`src/rtl/axi_lite_pkg.sv`:
```
// Shared types and constants for the AXI4-Lite register slave.
// Write/read FSM state encodings and response codes.
package axi_lite_pkg;

    typedef enum logic [1:0] {
        WR_IDLE,
        WR_HAVE_A,
        WR_HAVE_D,
        WR_RESP
    } wr_state_t;

    typedef enum logic {
        RD_IDLE,
        RD_DATA
    } rd_state_t;

    localparam logic [1:0] RESP_OKAY   = 2'b00;
    localparam logic [1:0] RESP_SLVERR = 2'b10;

    localparam int ADDR_LSB_DEF = 2;

endpackage

```
`src/rtl/axi_lite_reg_bank.sv`:
```
// Register storage with index decode, range check, write port
// and asynchronous read mux.
import axi_lite_pkg::*;

module axi_lite_reg_bank #(
    parameter int                   REG_WIDTH = 32,
    parameter int                   NUM_REGS  = 8,
    parameter int                   ADDR_LSB  = ADDR_LSB_DEF,
    parameter logic [REG_WIDTH-1:0] RESET_VAL = '0,
    localparam int                  IDX_W     = $clog2(NUM_REGS)
) (
    input  logic                          clk_i,
    input  logic                          rst_ni,
    input  logic                          we_i,
    input  logic [REG_WIDTH-1:0]          waddr_i,
    input  logic [REG_WIDTH-1:0]          wdata_i,
    input  logic [REG_WIDTH-1:0]          raddr_i,
    output logic [REG_WIDTH-1:0]          rdata_o,
    output logic                          rok_o,
    output logic                          wok_o,
    output logic [IDX_W-1:0]              widx_o,
    output logic [NUM_REGS*REG_WIDTH-1:0] regs_o
);

    localparam logic [IDX_W:0] NREG = NUM_REGS[IDX_W:0];

    logic [NUM_REGS-1:0][REG_WIDTH-1:0] regs_q;
    logic [IDX_W-1:0]                   ridx;
    logic                               unused_addr;

    // Upper address bits must be clear, else the access is out of range
    function automatic logic in_range(input logic [REG_WIDTH-1:0] a);
        logic [IDX_W:0] i;
        i = {1'b0, a[ADDR_LSB +: IDX_W]};
        return (i < NREG) && ((a >> (ADDR_LSB + IDX_W)) == '0);
    endfunction

    assign widx_o = waddr_i[ADDR_LSB +: IDX_W];
    assign ridx   = raddr_i[ADDR_LSB +: IDX_W];
    assign wok_o  = in_range(waddr_i);
    assign rok_o  = in_range(raddr_i);

    always_ff @(posedge clk_i) begin
        if (!rst_ni) begin
            regs_q <= {NUM_REGS{RESET_VAL}};
        end else if (we_i && wok_o) begin
            regs_q[widx_o] <= wdata_i;
        end
    end

    assign rdata_o     = rok_o ? regs_q[ridx] : '0;
    assign regs_o      = regs_q;
    assign unused_addr = &{1'b0, waddr_i, raddr_i};

endmodule

```
`src/rtl/axi_lite_slave_regs.sv`:
```
// AXI4-Lite slave with independent read/write FSMs over a register bank.
// Optional RRESP/BRESP ports enabled by defining AXIL_RESP_EN.
import axi_lite_pkg::*;

module axi_lite_slave_regs #(
    parameter int                   REG_WIDTH = 32,
    parameter int                   NUM_REGS  = 8,
    parameter int                   ADDR_LSB  = ADDR_LSB_DEF,
    parameter logic [REG_WIDTH-1:0] RESET_VAL = '0,
    localparam int                  IDX_W     = $clog2(NUM_REGS)
) (
    input  logic                          ACLK,
    input  logic                          ARESETN,
    input  logic [REG_WIDTH-1:0]          ARADDR,
    input  logic                          ARVALID,
    output logic                          ARREADY,
    output logic [REG_WIDTH-1:0]          RDATA,
    output logic                          RVALID,
    input  logic                          RREADY,
    input  logic [REG_WIDTH-1:0]          AWADDR,
    input  logic                          AWVALID,
    output logic                          AWREADY,
    input  logic [REG_WIDTH-1:0]          WDATA,
    input  logic                          WVALID,
    output logic                          WREADY,
    output logic                          BVALID,
    input  logic                          BREADY,
`ifdef AXIL_RESP_EN
    output logic [1:0]                    RRESP,
    output logic [1:0]                    BRESP,
`endif
    output logic [NUM_REGS*REG_WIDTH-1:0] REGS_OUT,
    output logic                          WR_PULSE,
    output logic [IDX_W-1:0]              WR_IDX
);

    wr_state_t              wr_q, wr_d;
    rd_state_t              rd_q, rd_d;
    logic [REG_WIDTH-1:0]   awaddr_q, awaddr_d;
    logic [REG_WIDTH-1:0]   wdata_q, wdata_d;
    logic [REG_WIDTH-1:0]   rdata_q;
    logic                   wr_pulse_q;
    logic [IDX_W-1:0]       wr_idx_q;
    logic                   commit, ar_hs;
    logic [REG_WIDTH-1:0]   c_addr, c_data;
    logic [REG_WIDTH-1:0]   rd_data;
    logic                   rd_ok, wr_ok;
    logic [IDX_W-1:0]       wr_idx;

    axi_lite_reg_bank #(
        .REG_WIDTH (REG_WIDTH),
        .NUM_REGS  (NUM_REGS),
        .ADDR_LSB  (ADDR_LSB),
        .RESET_VAL (RESET_VAL)
    ) u_bank (
        .clk_i   (ACLK),
        .rst_ni  (ARESETN),
        .we_i    (commit),
        .waddr_i (c_addr),
        .wdata_i (c_data),
        .raddr_i (ARADDR),
        .rdata_o (rd_data),
        .rok_o   (rd_ok),
        .wok_o   (wr_ok),
        .widx_o  (wr_idx),
        .regs_o  (REGS_OUT)
    );

    // Commit happens on whichever edge completes the second handshake
    always_comb begin
        wr_d     = wr_q;
        awaddr_d = awaddr_q;
        wdata_d  = wdata_q;
        commit   = 1'b0;
        c_addr   = AWADDR;
        c_data   = WDATA;
        unique case (wr_q)
            WR_IDLE: begin
                if (AWVALID && WVALID) begin
                    commit = 1'b1;
                    wr_d   = WR_RESP;
                end else if (AWVALID) begin
                    awaddr_d = AWADDR;
                    wr_d     = WR_HAVE_A;
                end else if (WVALID) begin
                    wdata_d = WDATA;
                    wr_d    = WR_HAVE_D;
                end
            end
            WR_HAVE_A: begin
                c_addr = awaddr_q;
                if (WVALID) begin
                    commit = 1'b1;
                    wr_d   = WR_RESP;
                end
            end
            WR_HAVE_D: begin
                c_data = wdata_q;
                if (AWVALID) begin
                    commit = 1'b1;
                    wr_d   = WR_RESP;
                end
            end
            WR_RESP: begin
                if (BREADY) wr_d = WR_IDLE;
            end
            default: wr_d = WR_IDLE;
        endcase
    end

    always_comb begin
        rd_d  = rd_q;
        ar_hs = 1'b0;
        unique case (rd_q)
            RD_IDLE: begin
                if (ARVALID) begin
                    ar_hs = 1'b1;
                    rd_d  = RD_DATA;
                end
            end
            RD_DATA: begin
                if (RREADY) rd_d = RD_IDLE;
            end
            default: rd_d = RD_IDLE;
        endcase
    end

    always_ff @(posedge ACLK) begin
        if (!ARESETN) begin
            wr_q       <= WR_IDLE;
            rd_q       <= RD_IDLE;
            awaddr_q   <= '0;
            wdata_q    <= '0;
            rdata_q    <= '0;
            wr_pulse_q <= 1'b0;
            wr_idx_q   <= '0;
        end else begin
            wr_q       <= wr_d;
            rd_q       <= rd_d;
            awaddr_q   <= awaddr_d;
            wdata_q    <= wdata_d;
            wr_pulse_q <= commit && wr_ok;
            if (commit && wr_ok) wr_idx_q <= wr_idx;
            if (ar_hs) rdata_q <= rd_data;
        end
    end

`ifdef AXIL_RESP_EN
    logic [1:0] rresp_q, bresp_q;

    always_ff @(posedge ACLK) begin
        if (!ARESETN) begin
            rresp_q <= RESP_OKAY;
            bresp_q <= RESP_OKAY;
        end else begin
            if (ar_hs) rresp_q <= rd_ok ? RESP_OKAY : RESP_SLVERR;
            if (commit) bresp_q <= wr_ok ? RESP_OKAY : RESP_SLVERR;
        end
    end

    assign RRESP = rresp_q;
    assign BRESP = bresp_q;
`else
    logic unused_rd_ok;
    assign unused_rd_ok = rd_ok;
`endif

    assign ARREADY  = (rd_q == RD_IDLE);
    assign RVALID   = (rd_q == RD_DATA);
    assign RDATA    = rdata_q;
    assign AWREADY  = (wr_q == WR_IDLE) || (wr_q == WR_HAVE_D);
    assign WREADY   = (wr_q == WR_IDLE) || (wr_q == WR_HAVE_A);
    assign BVALID   = (wr_q == WR_RESP);
    assign WR_PULSE = wr_pulse_q;
    assign WR_IDX   = wr_idx_q;

endmodule

```
`config.mk`:
```
export PLATFORM = asap7
export DESIGN_NAME = axi_lite_slave_regs
export DESIGN_NICKNAME = d
export VERILOG_FILES = /design/src/rtl/axi_lite_pkg.sv /design/src/rtl/axi_lite_reg_bank.sv /design/src/rtl/axi_lite_slave_regs.sv
export SDC_FILE = /design/constraint.sdc
export NUM_CORES = 1
export LEC_CHECK = 0
export BUFFER_PORTS_ARGS = -buffer_cell BUFx2_ASAP7_75t_R
export CAP_MARGIN = 0
export CORE_MARGIN = 1.5
export CORE_UTILIZATION = 40
export CORNER = BC
export CTS_BUF_LIST = BUFx8_ASAP7_75t_R BUFx16f_ASAP7_75t_R
export CTS_CLUSTER_DIAMETER = 40
export DETAILED_ROUTE_END_ITERATION = 7
export HOLD_SLACK_MARGIN = 6.0
export PLACE_DENSITY = 0.7
export SLEW_MARGIN = 25
export SYNTH_ARGS = -nofsm -noshare
export SYNTH_HDL_FRONTEND = slang
export SYNTH_HIERARCHICAL = 1
export SYNTH_MINIMUM_KEEP_SIZE = 0
export SYNTH_SLANG_ARGS = --single-unit
```
`constraint.sdc`:
```
# times in ps, capacitances in fF
create_clock -name ACLK -period 540 [get_ports ACLK]
set_input_delay 135 -clock ACLK [delete_from_list [all_inputs] [get_ports ACLK]]
set_output_delay 135 -clock ACLK [all_outputs]
set_load 1 [all_outputs]
```
==> metrics.md, run 1 <==
| Metric | Value |
|---|---|
| RSZ-0062 raised after global routing | false |
| Top achievable clock speed | 2.31 GHz |
| Effective utilization at floorplan | 40.2% |
| Total Neg Setup Slack | 0 ps |
| Std-Cell Core Area | 732 sq um |
| Worst path arrival time | 492 ps |
| CTS Root Buffer Type | BUFx8_ASAP7_75t_R |
| Time the final worst path needs with I/O delays and setup | 434 ps |
| CP required | 598 ps |
| Post-cts resize count | 0 |
| Period utilisation layout | 80.3% |
| Biggest fanout along the worst timing path | 53 |
| Total of hold buffers inserted after clock tree synthesis | 0 |
| Worst relative slew slack | 27.4% |
| Worst min-delay path class | reg2reg |
| Final design area excluding fillers | 321 sq um |
| Outcome | complete, no violations |
| Floorplan die height | 30.1 microns |
| Port buffer count | 395 |
| Count of nets left with antenna violations after detail routing | 0 |
| Leakage power total | 0.224 uW |
| Largest net degree at the start of global routing | 182 |
| DR WL/cell | 3.15 microns |
| Worst hold-check slack | 44.0 ps |
| CTS clock-pin slew for the worst setup and hold paths | 13 ps |
| Post-layout power | 2080 uW |
| Leading cell types in the layout, fill and taps excluded | BUFx2_ASAP7_75t_R (393), INVx1_ASAP7_75t_R (374), DFFHQNx1_ASAP7_75t_R (357), AND2x2_ASAP7_75t_R (290), AO21x1_ASAP7_75t_R (288) |
| Number of global-route vias before repair | 21,801 |
| Slew at the pin with the worst max-slew slack | 232 ps |
| Endpoint type of the worst setup path | register |
| Finished Layout Cells | 2,990 |
| Cell area after placement | 312 sq um |
| Die X | 30.1 microns |
| Antenna cell count | 0 |
| Commonest non-fill, non-tap cell in the layout | BUFx2_ASAP7_75t_R |
| Number of max-slew violations in the final report | 0 |
| Remaining Overflow, GRT | 0 |
| Global-route total usage across every layer | 11.7% |
| Die area | 908 sq um |
| H-tree Lvls | 1 |
| Peak ir drop on the vdd network | 3.61 mV |
| Drt first pass iters | 6 |
| Gate count after technology mapping | 2,551 |
| Count of synthesis-stage warnings from yosys | 33 |
| Syn Std Cell Area | 294 sq um |
| Total of endpoints with negative setup slack in the final report | 0 |
| Setup fix buffers added after clock tree synthesis | 0 |
| DRC errors left | 0 |
| Longest Clk Path Bufs | 3 |
| Insertion delay to the later sink of the worst-skew pair | 71 ps |
| Via total after detailed routing | 25,393 |
| Number of nets in the layout | 2,829 |
| Worst-case clock skew | 8.13 ps |
| Mean Syn Cell Area | 0.115 sq um |
| Total I/O pin count | 400 |
| Synth Net Count | 2,654 |
| Flop2flop setup slack | 106 ps |
| Layout filler cell count | 3,761 |
| Number of sinks on the clock net | 357 |
| Share of post-route cells with drive strength above 1 | 37.5% |
| Placed wire-length estimate after detailed placement | 6.51 mm |
| First-pass GRT wire length | 13.4 mm |
| Max cap viols | 0 |
| Total CTS buffers | 21 |
| RD Place Congestion | 0.588 |
| Number of core rows | 100 |
| DR iter-0 viols | 818 |
| Layout overhead on the synthesized area | 9.16% |
| Pwr per Cell Area | 6480 mW/mm^2 |
| TritonCTS clock tree | built |
| Detailed Route WL | 9.43 mm |
| Kind of launch point of the worst setup path | register |
| Number of placed instances, taps included | 2,952 |
| R2R cell count | 9 |
| Critical Setup Path Class | reg2reg |
| Final hold viol count | 0 |
| Via/cell ratio | 8.49 |
| Min-Delay Path Depth | 1 |
-- per-layer routing --
| layer | share of wire [%] | vias up | wire length, microns | global-route usage (%) |
|---|---|---|---|---|
| M7 | 0 | - | 0 | 0 |
| M6 | 0 | 0 | 0 | 0 |
| M5 | 3.8 | 4 | 359 | 2.57 |
| M4 | 15 | 305 | 1430 | 4.62 |
| M3 | 43 | 2252 | 4080 | 21.6 |
| M2 | 38 | 13548 | 3560 | 29.0 |
| M1 | - | 9284 | - | - |
-- per-stage QoR --
| step | util [%] | setup WS [ps] |
|---|---|---|
| detailed placement | 42.7 | 104 |
| finish | 43.9 | 106 |
| global placement | 42.7 | 112 |
| CTS | 43.8 | 128 |
| floorplan | - | 181 |
| global route | 43.9 | 93.7 |
-- sequential cells by signal, summed over array words and instances, names as in the netlist --
signal,cells
wdata_q,32
awaddr_q,30
wr_q,2
WR_PULSE,1
RDATA,32
WR_IDX,3
RVALID,1
u_bank/regs_o,256
-- final cells by class --
class                           count  area [sq um]  share of cell area (%)
Multi-Input combinational cell   1539           152                    47.2
Sequential cell                   357           104                    32.4
Timing Repair Buffer              437          33.7                    10.5
Inverter                          370          16.2                    5.05
Clock buffer                       26          7.61                    2.37
Tap cell                          251          7.32                    2.28
Clock inverter                     10         0.642                   0.200
-- worst max-delay path, stage by stage, from the launching register on --
cell,delay (ps)
DFFHQNx1_ASAP7_75t_R,38
INVx1_ASAP7_75t_R,8
BUFx3_ASAP7_75t_R,33
NAND2x1_ASAP7_75t_R,68
AO21x1_ASAP7_75t_R,30
OR4x1_ASAP7_75t_R,36
NOR2x2_ASAP7_75t_R,59
BUFx6f_ASAP7_75t_R,33
AND5x1_ASAP7_75t_R,40
AO21x1_ASAP7_75t_R,13
-- power breakdown --
group          switching (uW)  internal, uW
logic                     164           109
registers                7.91          1020
clock network             378           404
-- worst paths after layout --
path                           from                              end
max            wr_q[0]$_SDFFE_PN0P_  u_bank/regs_o[110]$_SDFFE_PN0P_
max reg2reg    wr_q[0]$_SDFFE_PN0P_  u_bank/regs_o[110]$_SDFFE_PN0P_
min reg2reg  WR_IDX[1]$_SDFFE_PN0P_           WR_IDX[1]$_SDFFE_PN0P_
min          WR_IDX[1]$_SDFFE_PN0P_           WR_IDX[1]$_SDFFE_PN0P_
Note: power is estimated with default switching activity, not from simulation.
==> inputs of run 2 (changes only) <==
Clock period 540 ps to 440 ps, I/O delays scaled along.
==> run 2 against run 1 <==
  * Die area is the same
  * Non-clock buffer count up 15
  * Via count rose by 0.72%
  * Critical path depth is 1 lower
  * Count of clock-buffer cells in the layout increased by 2
  * Design area rose by 0.70%
  * Largest power group unchanged
  * Cell count up 0.54%
  * Setup slack worse by 38 ps
==> metrics.md, run 2 (same netlist as run 1, synthesis figures left out) <==
| Metric | Value |
|---|---|
| Outcome | complete, no violations |
| Die X | 30.1 microns (unchanged) |
| Flop2flop setup slack | 68 ps (-38 ps) |
| Share of post-route cells with drive strength above 1 | 38.0% (+0.51 points) |
| First-pass GRT wire length | 13.3 mm (-0.27%) |
| Sw Share | 26.5% (+0.058 points) |
| Setup slack after layout | 68.3 ps (-37.9 ps) |
| RD Place Congestion | 0.599 (+1.8%) |
| Total of endpoints with negative setup slack in the final report | 0 (unchanged) |
| Sequential share of power | 48.6% (-0.7 points) |
| Worst path arrival time | 438 ps (-54 ps) |
| Top achievable clock speed | 2.69 GHz (+17%) |
| DR WL/cell | 3.14 microns (-0.48%) |
| Antenna cell count | 0 (unchanged) |
| Layout filler cell count | 3,657 (-2.8%) |
| Placed wire-length estimate after detailed placement | 6.59 mm (+1.1%) |
| Effective utilization at floorplan | 40.2% (unchanged) |
| Global-route total usage across every layer | 11.7% (-0.063 points) |
| Total I/O pin count | 400 (unchanged) |
| Via total after detailed routing | 25,576 (+0.72%) |
| TritonCTS clock tree | built |
| CTS clock-pin slew for the worst setup and hold paths | 13 ps (about the same) |
| Std-Cell Core Area | 732 sq um (unchanged) |
| Slew at the pin with the worst max-slew slack | 197 ps (-35.4 ps) |
| Finished Layout Cells | 3,006 (+0.54%) |
| Setup fix buffers added after clock tree synthesis | 0 (unchanged) |
| Slowest library cell on the worst path | NAND2x1_ASAP7_75t_R |
| Biggest fanout along the worst timing path | 30 (-43%) |
| Die area | 908 sq um (unchanged) |
| Count of nets left with antenna violations after detail routing | 0 (unchanged) |
| Number of core rows | 100 (unchanged) |
| Pre-CTS WS | 47.1 ps (-56.9 ps) |
| RSZ-0062 raised after global routing | false |
| Leakage power total | 0.227 uW (+1.2%) |
| Total Neg Setup Slack | 0 ps (unchanged) |
| M3 GRT Util | 21.5% (-0.085 points) |
| M4 Use GR | 4.79% (+0.17 points) |
| Total CTS buffers | 21 (unchanged) |
| Critical Setup Path Class | reg2reg |
| Post-layout util | 44.2% (+0.31 points) |
| Number of global-route vias before repair | 21,797 (-0.018%) |
| Commonest non-fill, non-tap cell in the layout | BUFx2_ASAP7_75t_R |
| Worst relative slew slack | 38.4% (+11 points) |
| Number of max-slew violations in the final report | 0 (unchanged) |
| Pwr per Cell Area | 8000 mW/mm^2 (+23%) |
| Leading cell types in the layout, fill and taps excluded | BUFx2_ASAP7_75t_R (393), INVx1_ASAP7_75t_R (370), DFFHQNx1_ASAP7_75t_R (357), AND2x2_ASAP7_75t_R (290), AO21x1_ASAP7_75t_R (288) |
| Number of flip-flops in the largest register | 256 (unchanged) |
| DR iter-0 viols | 865 (+5.7%) |
| Number of nets in the layout | 2,844 (+0.53%) |
| Net Sw Power | 686 uW (+25%) |
| CTS Root Buffer Type | BUFx8_ASAP7_75t_R |
| Layout overhead on the synthesized area | 9.92% |
| Longest Clk Path Bufs | 3 (unchanged) |
| GR peak layer | M2 |
| Drt first pass iters | 4 (-2) |
| Int Power | 1900 uW (+24%) |
| Via/cell ratio | 8.51 (+0.18%) |
| Comb pwr share | 12.9% (-0.2 points) |
| Post-cts resize count | 0 (unchanged) |
| DRC errors left | 0 (unchanged) |
| Max cap viols | 0 (unchanged) |
| Kind of cell adding the most delay to the critical path | simple AND/OR/NAND/NOR gates |
| Remaining Overflow, GRT | 0 (unchanged) |
| H-tree Lvls | 1 (unchanged) |
| Relative contribution of the clock network to total power | 38.4% (+0.8 points) |
| Insertion delay to the later sink of the worst-skew pair | 72 ps (about the same) |
| Floorplan die height | 30.1 microns (unchanged) |
| Endpoint type of the worst setup path | register |
| Detailed Route WL | 9.44 mm (about the same) |
| Kind of launch point of the worst setup path | register |
| Largest net degree at the start of global routing | 119 (-35%) |
| Total of hold buffers inserted after clock tree synthesis | 0 (unchanged) |
| Port buffer count | 395 (unchanged) |
| Worst-case clock skew | 7.43 ps (-0.699 ps) |
| Number of placed instances, taps included | 2,969 (+0.58%) |
| Final hold viol count | 0 (unchanged) |
| Peak ir drop on the vdd network | 4.50 mV (+25%) |
| Time the final worst path needs with I/O delays and setup | 372 ps (-62.1 ps) |
| Period utilisation layout | 84.5% (+4.1 points) |
| Worst min-delay path class | reg2reg |
| CP required | 506 ps (-92 ps) |
| Global routing usage on M2 | 28.8% (-0.17 points) |
| List of cells traversed by the critical path | INVx1, NAND2x1, AO21x1, INVx1, OR5x1, OR4x1, BUFx3, AO21x1 |
| Buffers plus inverters on the worst setup path | 3 (unchanged) |
| Number of sinks on the clock net | 357 (unchanged) |
| CP peak stage delay | 69 ps (about the same) |
run 2: changes by cell type in the layout (fill, tap and decap cells not counted), sizes merged:
cell	delta
BUF	+17
INV	-2
CKINVDC	+1
run 2: final timing paths:
kind / start / endpoint / cells after the start
min reg2reg: WR_IDX[2]$_SDFFE_PN0P_ / WR_IDX[2]$_SDFFE_PN0P_ / 1
max: wr_q[0]$_SDFFE_PN0P_ / u_bank/regs_o[164]$_SDFFE_PN0P_ / 8
max reg2reg: wr_q[0]$_SDFFE_PN0P_ / u_bank/regs_o[164]$_SDFFE_PN0P_ / 8
min: WR_IDX[2]$_SDFFE_PN0P_ / WR_IDX[2]$_SDFFE_PN0P_ / 1
run 2: power groups by stage:
stage | Combinational [uW] | Sequential, uW | Clock (uW)
4_1_cts | 331 | 1260 | 995
6_report | 335 | 1260 | 996
3_3_place_gp | 327 | 1300 | 0
2_1_floorplan | 274 | 1300 | 0
3_5_place_dp | 330 | 1300 | 0
5_1_grt | 348 | 1260 | 1030
run 2: through the flow:
step | area [sq um] | total power, uW | hold slack, ps
2_1_floorplan | 294 | 1580 | 40.7
3_3_place_gp | 315 | 1630 | 43.0
3_5_place_dp | 315 | 1630 | 42.4
4_1_cts | 324 | 2590 | 43.9
5_1_grt | 324 | 2640 | 45.2
6_report | 324 | 2590 | 44.7
run 2: cell type report:
class / count / area [sq um] / share of cell area [%]
Multi-Input combinational cell: 1539 / 152 / 46.9
Sequential cell: 357 / 104 / 32.2
Timing Repair Buffer: 452 / 35.2 / 10.9
Inverter: 370 / 16.2 / 5.02
Clock buffer: 28 / 7.96 / 2.46
Tap cell: 251 / 7.32 / 2.26
Clock inverter: 9 / 0.991 / 0.306
run 2: layer usage:
layer | vias to the layer above | wire length [microns]
M2 | 13743 | 3610
M5 | 4 | 326
M6 | 2 | 7
M4 | 283 | 1390
M7 | - | 4
M1 | 9315 | -
M3 | 2229 | 4100
==> inputs of run 3 (changes only) <==
Settings changed: PLACE_DENSITY 0.7 to 0.72.
Clock period 440 ps to 310 ps, I/O delays scaled along.
==> run 3 against run 2 <==
  * Combinational power increased by 45%
  * Setup slack got worse by 64 ps
  * Non-clock buffer count rose by 55
  * Cell count grew 1.8%
  * Die area did not move
  * Fmax rose by 22%
  * Flip-flop and latch count is the same
  * Routed wire length is 1.0% lower
  * Sequential share of layout area shrank 0.59 points
  * Register-to-register slack got worse by 64 ps
  * Total power is 40% higher
  * Core utilization grew 0.84 points
  * Critical endpoint is now u_bank/regs_o[61]$_SDFFE_PN0P_
==> metrics.md, run 3 (same netlist as run 1, synthesis figures left out) <==
| Metric | Value |
|---|---|
| Outcome | complete, no violations |
| Relative contribution of the clock network to total power | 37.2% (-1.2 points) |
| Total Neg Setup Slack | 0 ps (unchanged) |
| Drt first pass iters | 4 (unchanged) |
| Die X | 30.1 microns (unchanged) |
| Setup fix buffers added after clock tree synthesis | 0 (unchanged) |
| Number of nets in the layout | 2,899 (+1.9%) |
| Share of post-route cells with drive strength above 1 | 39.5% (+1.4 points) |
| Leading cell types in the layout, fill and taps excluded | BUFx2_ASAP7_75t_R (393), INVx1_ASAP7_75t_R (370), DFFHQNx1_ASAP7_75t_R (355), AND2x2_ASAP7_75t_R (290), AO21x1_ASAP7_75t_R (288) |
| RD Place Congestion | 0.579 (-3.2%) |
| Std-Cell Core Area | 732 sq um (unchanged) |
| Sequential share of power | 49.4% (+0.8 points) |
| DR WL/cell | 3.05 microns (-2.8%) |
| Insertion delay to the later sink of the worst-skew pair | 71 ps (about the same) |
| Number of global-route vias before repair | 21,084 (-3.3%) |
| Number of flip-flops in the largest register | 256 (unchanged) |
| First-pass GRT wire length | 13.1 mm (-1.4%) |
| Period utilisation layout | 98.5% (+14 points) |
| List of cells traversed by the critical path | INVx3, NAND2x2, BUFx3, AO21x1, OR4x1, NOR2x2, BUFx24, AND5x1, AO21x2 |
| Net Sw Power | 974 uW (+42%) |
| Kind of launch point of the worst setup path | register |
| M2 WL | 3.62 mm (+0.44%) |
| Top achievable clock speed | 3.27 GHz (+22%) |
| Post-cts resize count | 0 (unchanged) |
| Die area | 908 sq um (unchanged) |
| Max cap viols | 0 (unchanged) |
| Leakage power total | 0.235 uW (+3.5%) |
| Placed wire-length estimate after detailed placement | 6.68 mm (+1.5%) |
| DRC errors left | 0 (unchanged) |
| Comb pwr share | 13.4% (+0.5 points) |
| CP required | 372 ps (-133 ps) |
| DR iter-0 viols | 796 (-8.0%) |
| Total I/O pin count | 400 (unchanged) |
| Largest net degree at the start of global routing | 99 (-17%) |
| Commonest non-fill, non-tap cell in the layout | BUFx2_ASAP7_75t_R |
| Worst relative slew slack | 54.7% (+16 points) |
| Antenna cell count | 0 (unchanged) |
| Global-route total usage across every layer | 11.6% (-0.11 points) |
| Count of nets left with antenna violations after detail routing | 0 (unchanged) |
| Pwr per Cell Area | 11,000 mW/mm^2 (+37%) |
| R2R Path Start | wr_q[0]$_SDFFE_PN0P_ |
| Layout filler cell count | 3,824 (+4.6%) |
| Number of core rows | 100 (unchanged) |
| Floorplan die height | 30.1 microns (unchanged) |
| Effective utilization at floorplan | 40.2% (unchanged) |
| CTS clock-pin slew for the worst setup and hold paths | 14 ps (about the same) |
| Critical Setup Path Class | reg2reg |
| Worst Hold Launch | RREADY |
| Post-layout util | 45.1% (+0.84 points) |
| Remaining Overflow, GRT | 0 (unchanged) |
| TritonCTS clock tree | built |
| Final hold viol count | 0 (unchanged) |
| Slew at the pin with the worst max-slew slack | 145 ps (-52.0 ps) |
| H-tree Lvls | 1 (unchanged) |
| Number of max-slew violations in the final report | 0 (unchanged) |
| Longest Clk Path Bufs | 3 (unchanged) |
| Total of endpoints with negative setup slack in the final report | 0 (unchanged) |
| RSZ-0062 raised after global routing | false |
| Final design area excluding fillers | 330 sq um (+1.9%) |
| Endpoint type of the worst setup path | register |
| Cell area after placement | 321 sq um (+2.1%) |
| Detailed Route WL | 9.34 mm (-1.0%) |
| Peak ir drop on the vdd network | 5.93 mV (+32%) |
| Number of sinks on the clock net | 357 (unchanged) |
| Int Power | 2650 uW (+39%) |
| Port buffer count | 395 (unchanged) |
| Layout overhead on the synthesized area | 12.0% |
| Worst path arrival time | 368 ps (-70 ps) |
| Time the final worst path needs with I/O delays and setup | 305 ps (-66.3 ps) |
| Total CTS buffers | 21 (unchanged) |
| Worst setup path startpoint | wr_q[0]$_SDFFE_PN0P_ |
| Total of hold buffers inserted after clock tree synthesis | 0 (unchanged) |
| Worst min-delay path class | in2reg |
| Biggest fanout along the worst timing path | 91 (+200%) |
| Via total after detailed routing | 25,396 (-0.70%) |
| Via/cell ratio | 8.30 (-2.5%) |
| CTS Root Buffer Type | BUFx8_ASAP7_75t_R |
| Sw Share | 26.8% (+0.34 points) |
| CP peak stage delay | 47 ps (-22 ps) |
| Detail Route M4 WL | 1.37 mm (-0.94%) |
| Slowest library cell on the worst path | DFFHQNx2_ASAP7_75t_R |
| M3 routed WL | 4.07 mm (-0.71%) |
| Worst-case clock skew | 7.54 ps (+0.110 ps) |
| Worst hold-check slack | 26.3 ps (-18.4 ps) |
-- run 3: cell types whose count changed in the layout (fill, tap and decap cells not counted), moves of 2 or more --
cell / change
DFFHQNx2_ASAP7_75t_R: +2
BUFx3_ASAP7_75t_R: +24
BUFx6f_ASAP7_75t_R: +31
BUFx8_ASAP7_75t_R: -2
INVx3_ASAP7_75t_R: +3
DFFHQNx1_ASAP7_75t_R: -2
-- run 3: final cells by class --
cell class | instances | area, sq um | share of cell area [%]
multi-input combinational | 1539 | 152 | 46.1
clock inverter | 12 | 0.846 | 0.256
sequential | 357 | 104 | 31.6
inverter | 370 | 16.3 | 4.93
clock buffer | 25 | 7.29 | 2.21
timing repair buffer | 507 | 41.9 | 12.7
tap | 251 | 7.32 | 2.22
-- run 3: power groups by stage --
stage / Combinational [uW] / Clock, uW / Sequential, uW
global placement: 479 / 0 / 1850
detailed placement: 481 / 0 / 1850
global route: 506 / 1400 / 1790
CTS: 482 / 1350 / 1790
floorplan: 389 / 0 / 1850
finish: 487 / 1350 / 1790
-- run 3: stage by stage --
step           power (uW)  setup WS, ps  cells
2_1_floorplan        2240         0.611   2551
3_3_place_gp         2330          10.8   3024
3_5_place_dp         2330          9.23   3024
4_1_cts              3620          5.44   3061
5_1_grt              3690          1.06   3061
6_report             3630          4.55   3061
-- run 3: critical path: cells and delay by family (launching register included) --
family	cells	cell delay [ps]
buffers and inverters	3	64
AOI/OAI and AO/OA	2	32
and+or+nand+nor	4	108
DFF	1	47
-- run 3: final timing paths --
kind,endpoint,slack [ps],cells past startpoint
setup / recovery,u_bank/regs_o[61]$_SDFFE_PN0P_,5,9
hold / removal,RVALID$_SDFF_PN0_,26,3
setup reg to reg,u_bank/regs_o[61]$_SDFFE_PN0P_,5,9
hold reg to reg,WR_IDX[0]$_SDFFE_PN0P_,43,1
-- run 3: routing by layer --
| metal | track usage, % | up-vias | part of all wire [%] |
|---|---|---|---|
| M7 | 0 | - | 0 |
| M6 | 0 | 0 | 0 |
| M5 | 1.86 | 0 | 2.8 |
| M4 | 4.80 | 254 | 15 |
| M3 | 21.3 | 1988 | 44 |
| M2 | 28.8 | 13729 | 39 |
| M1 | - | 9425 | - |
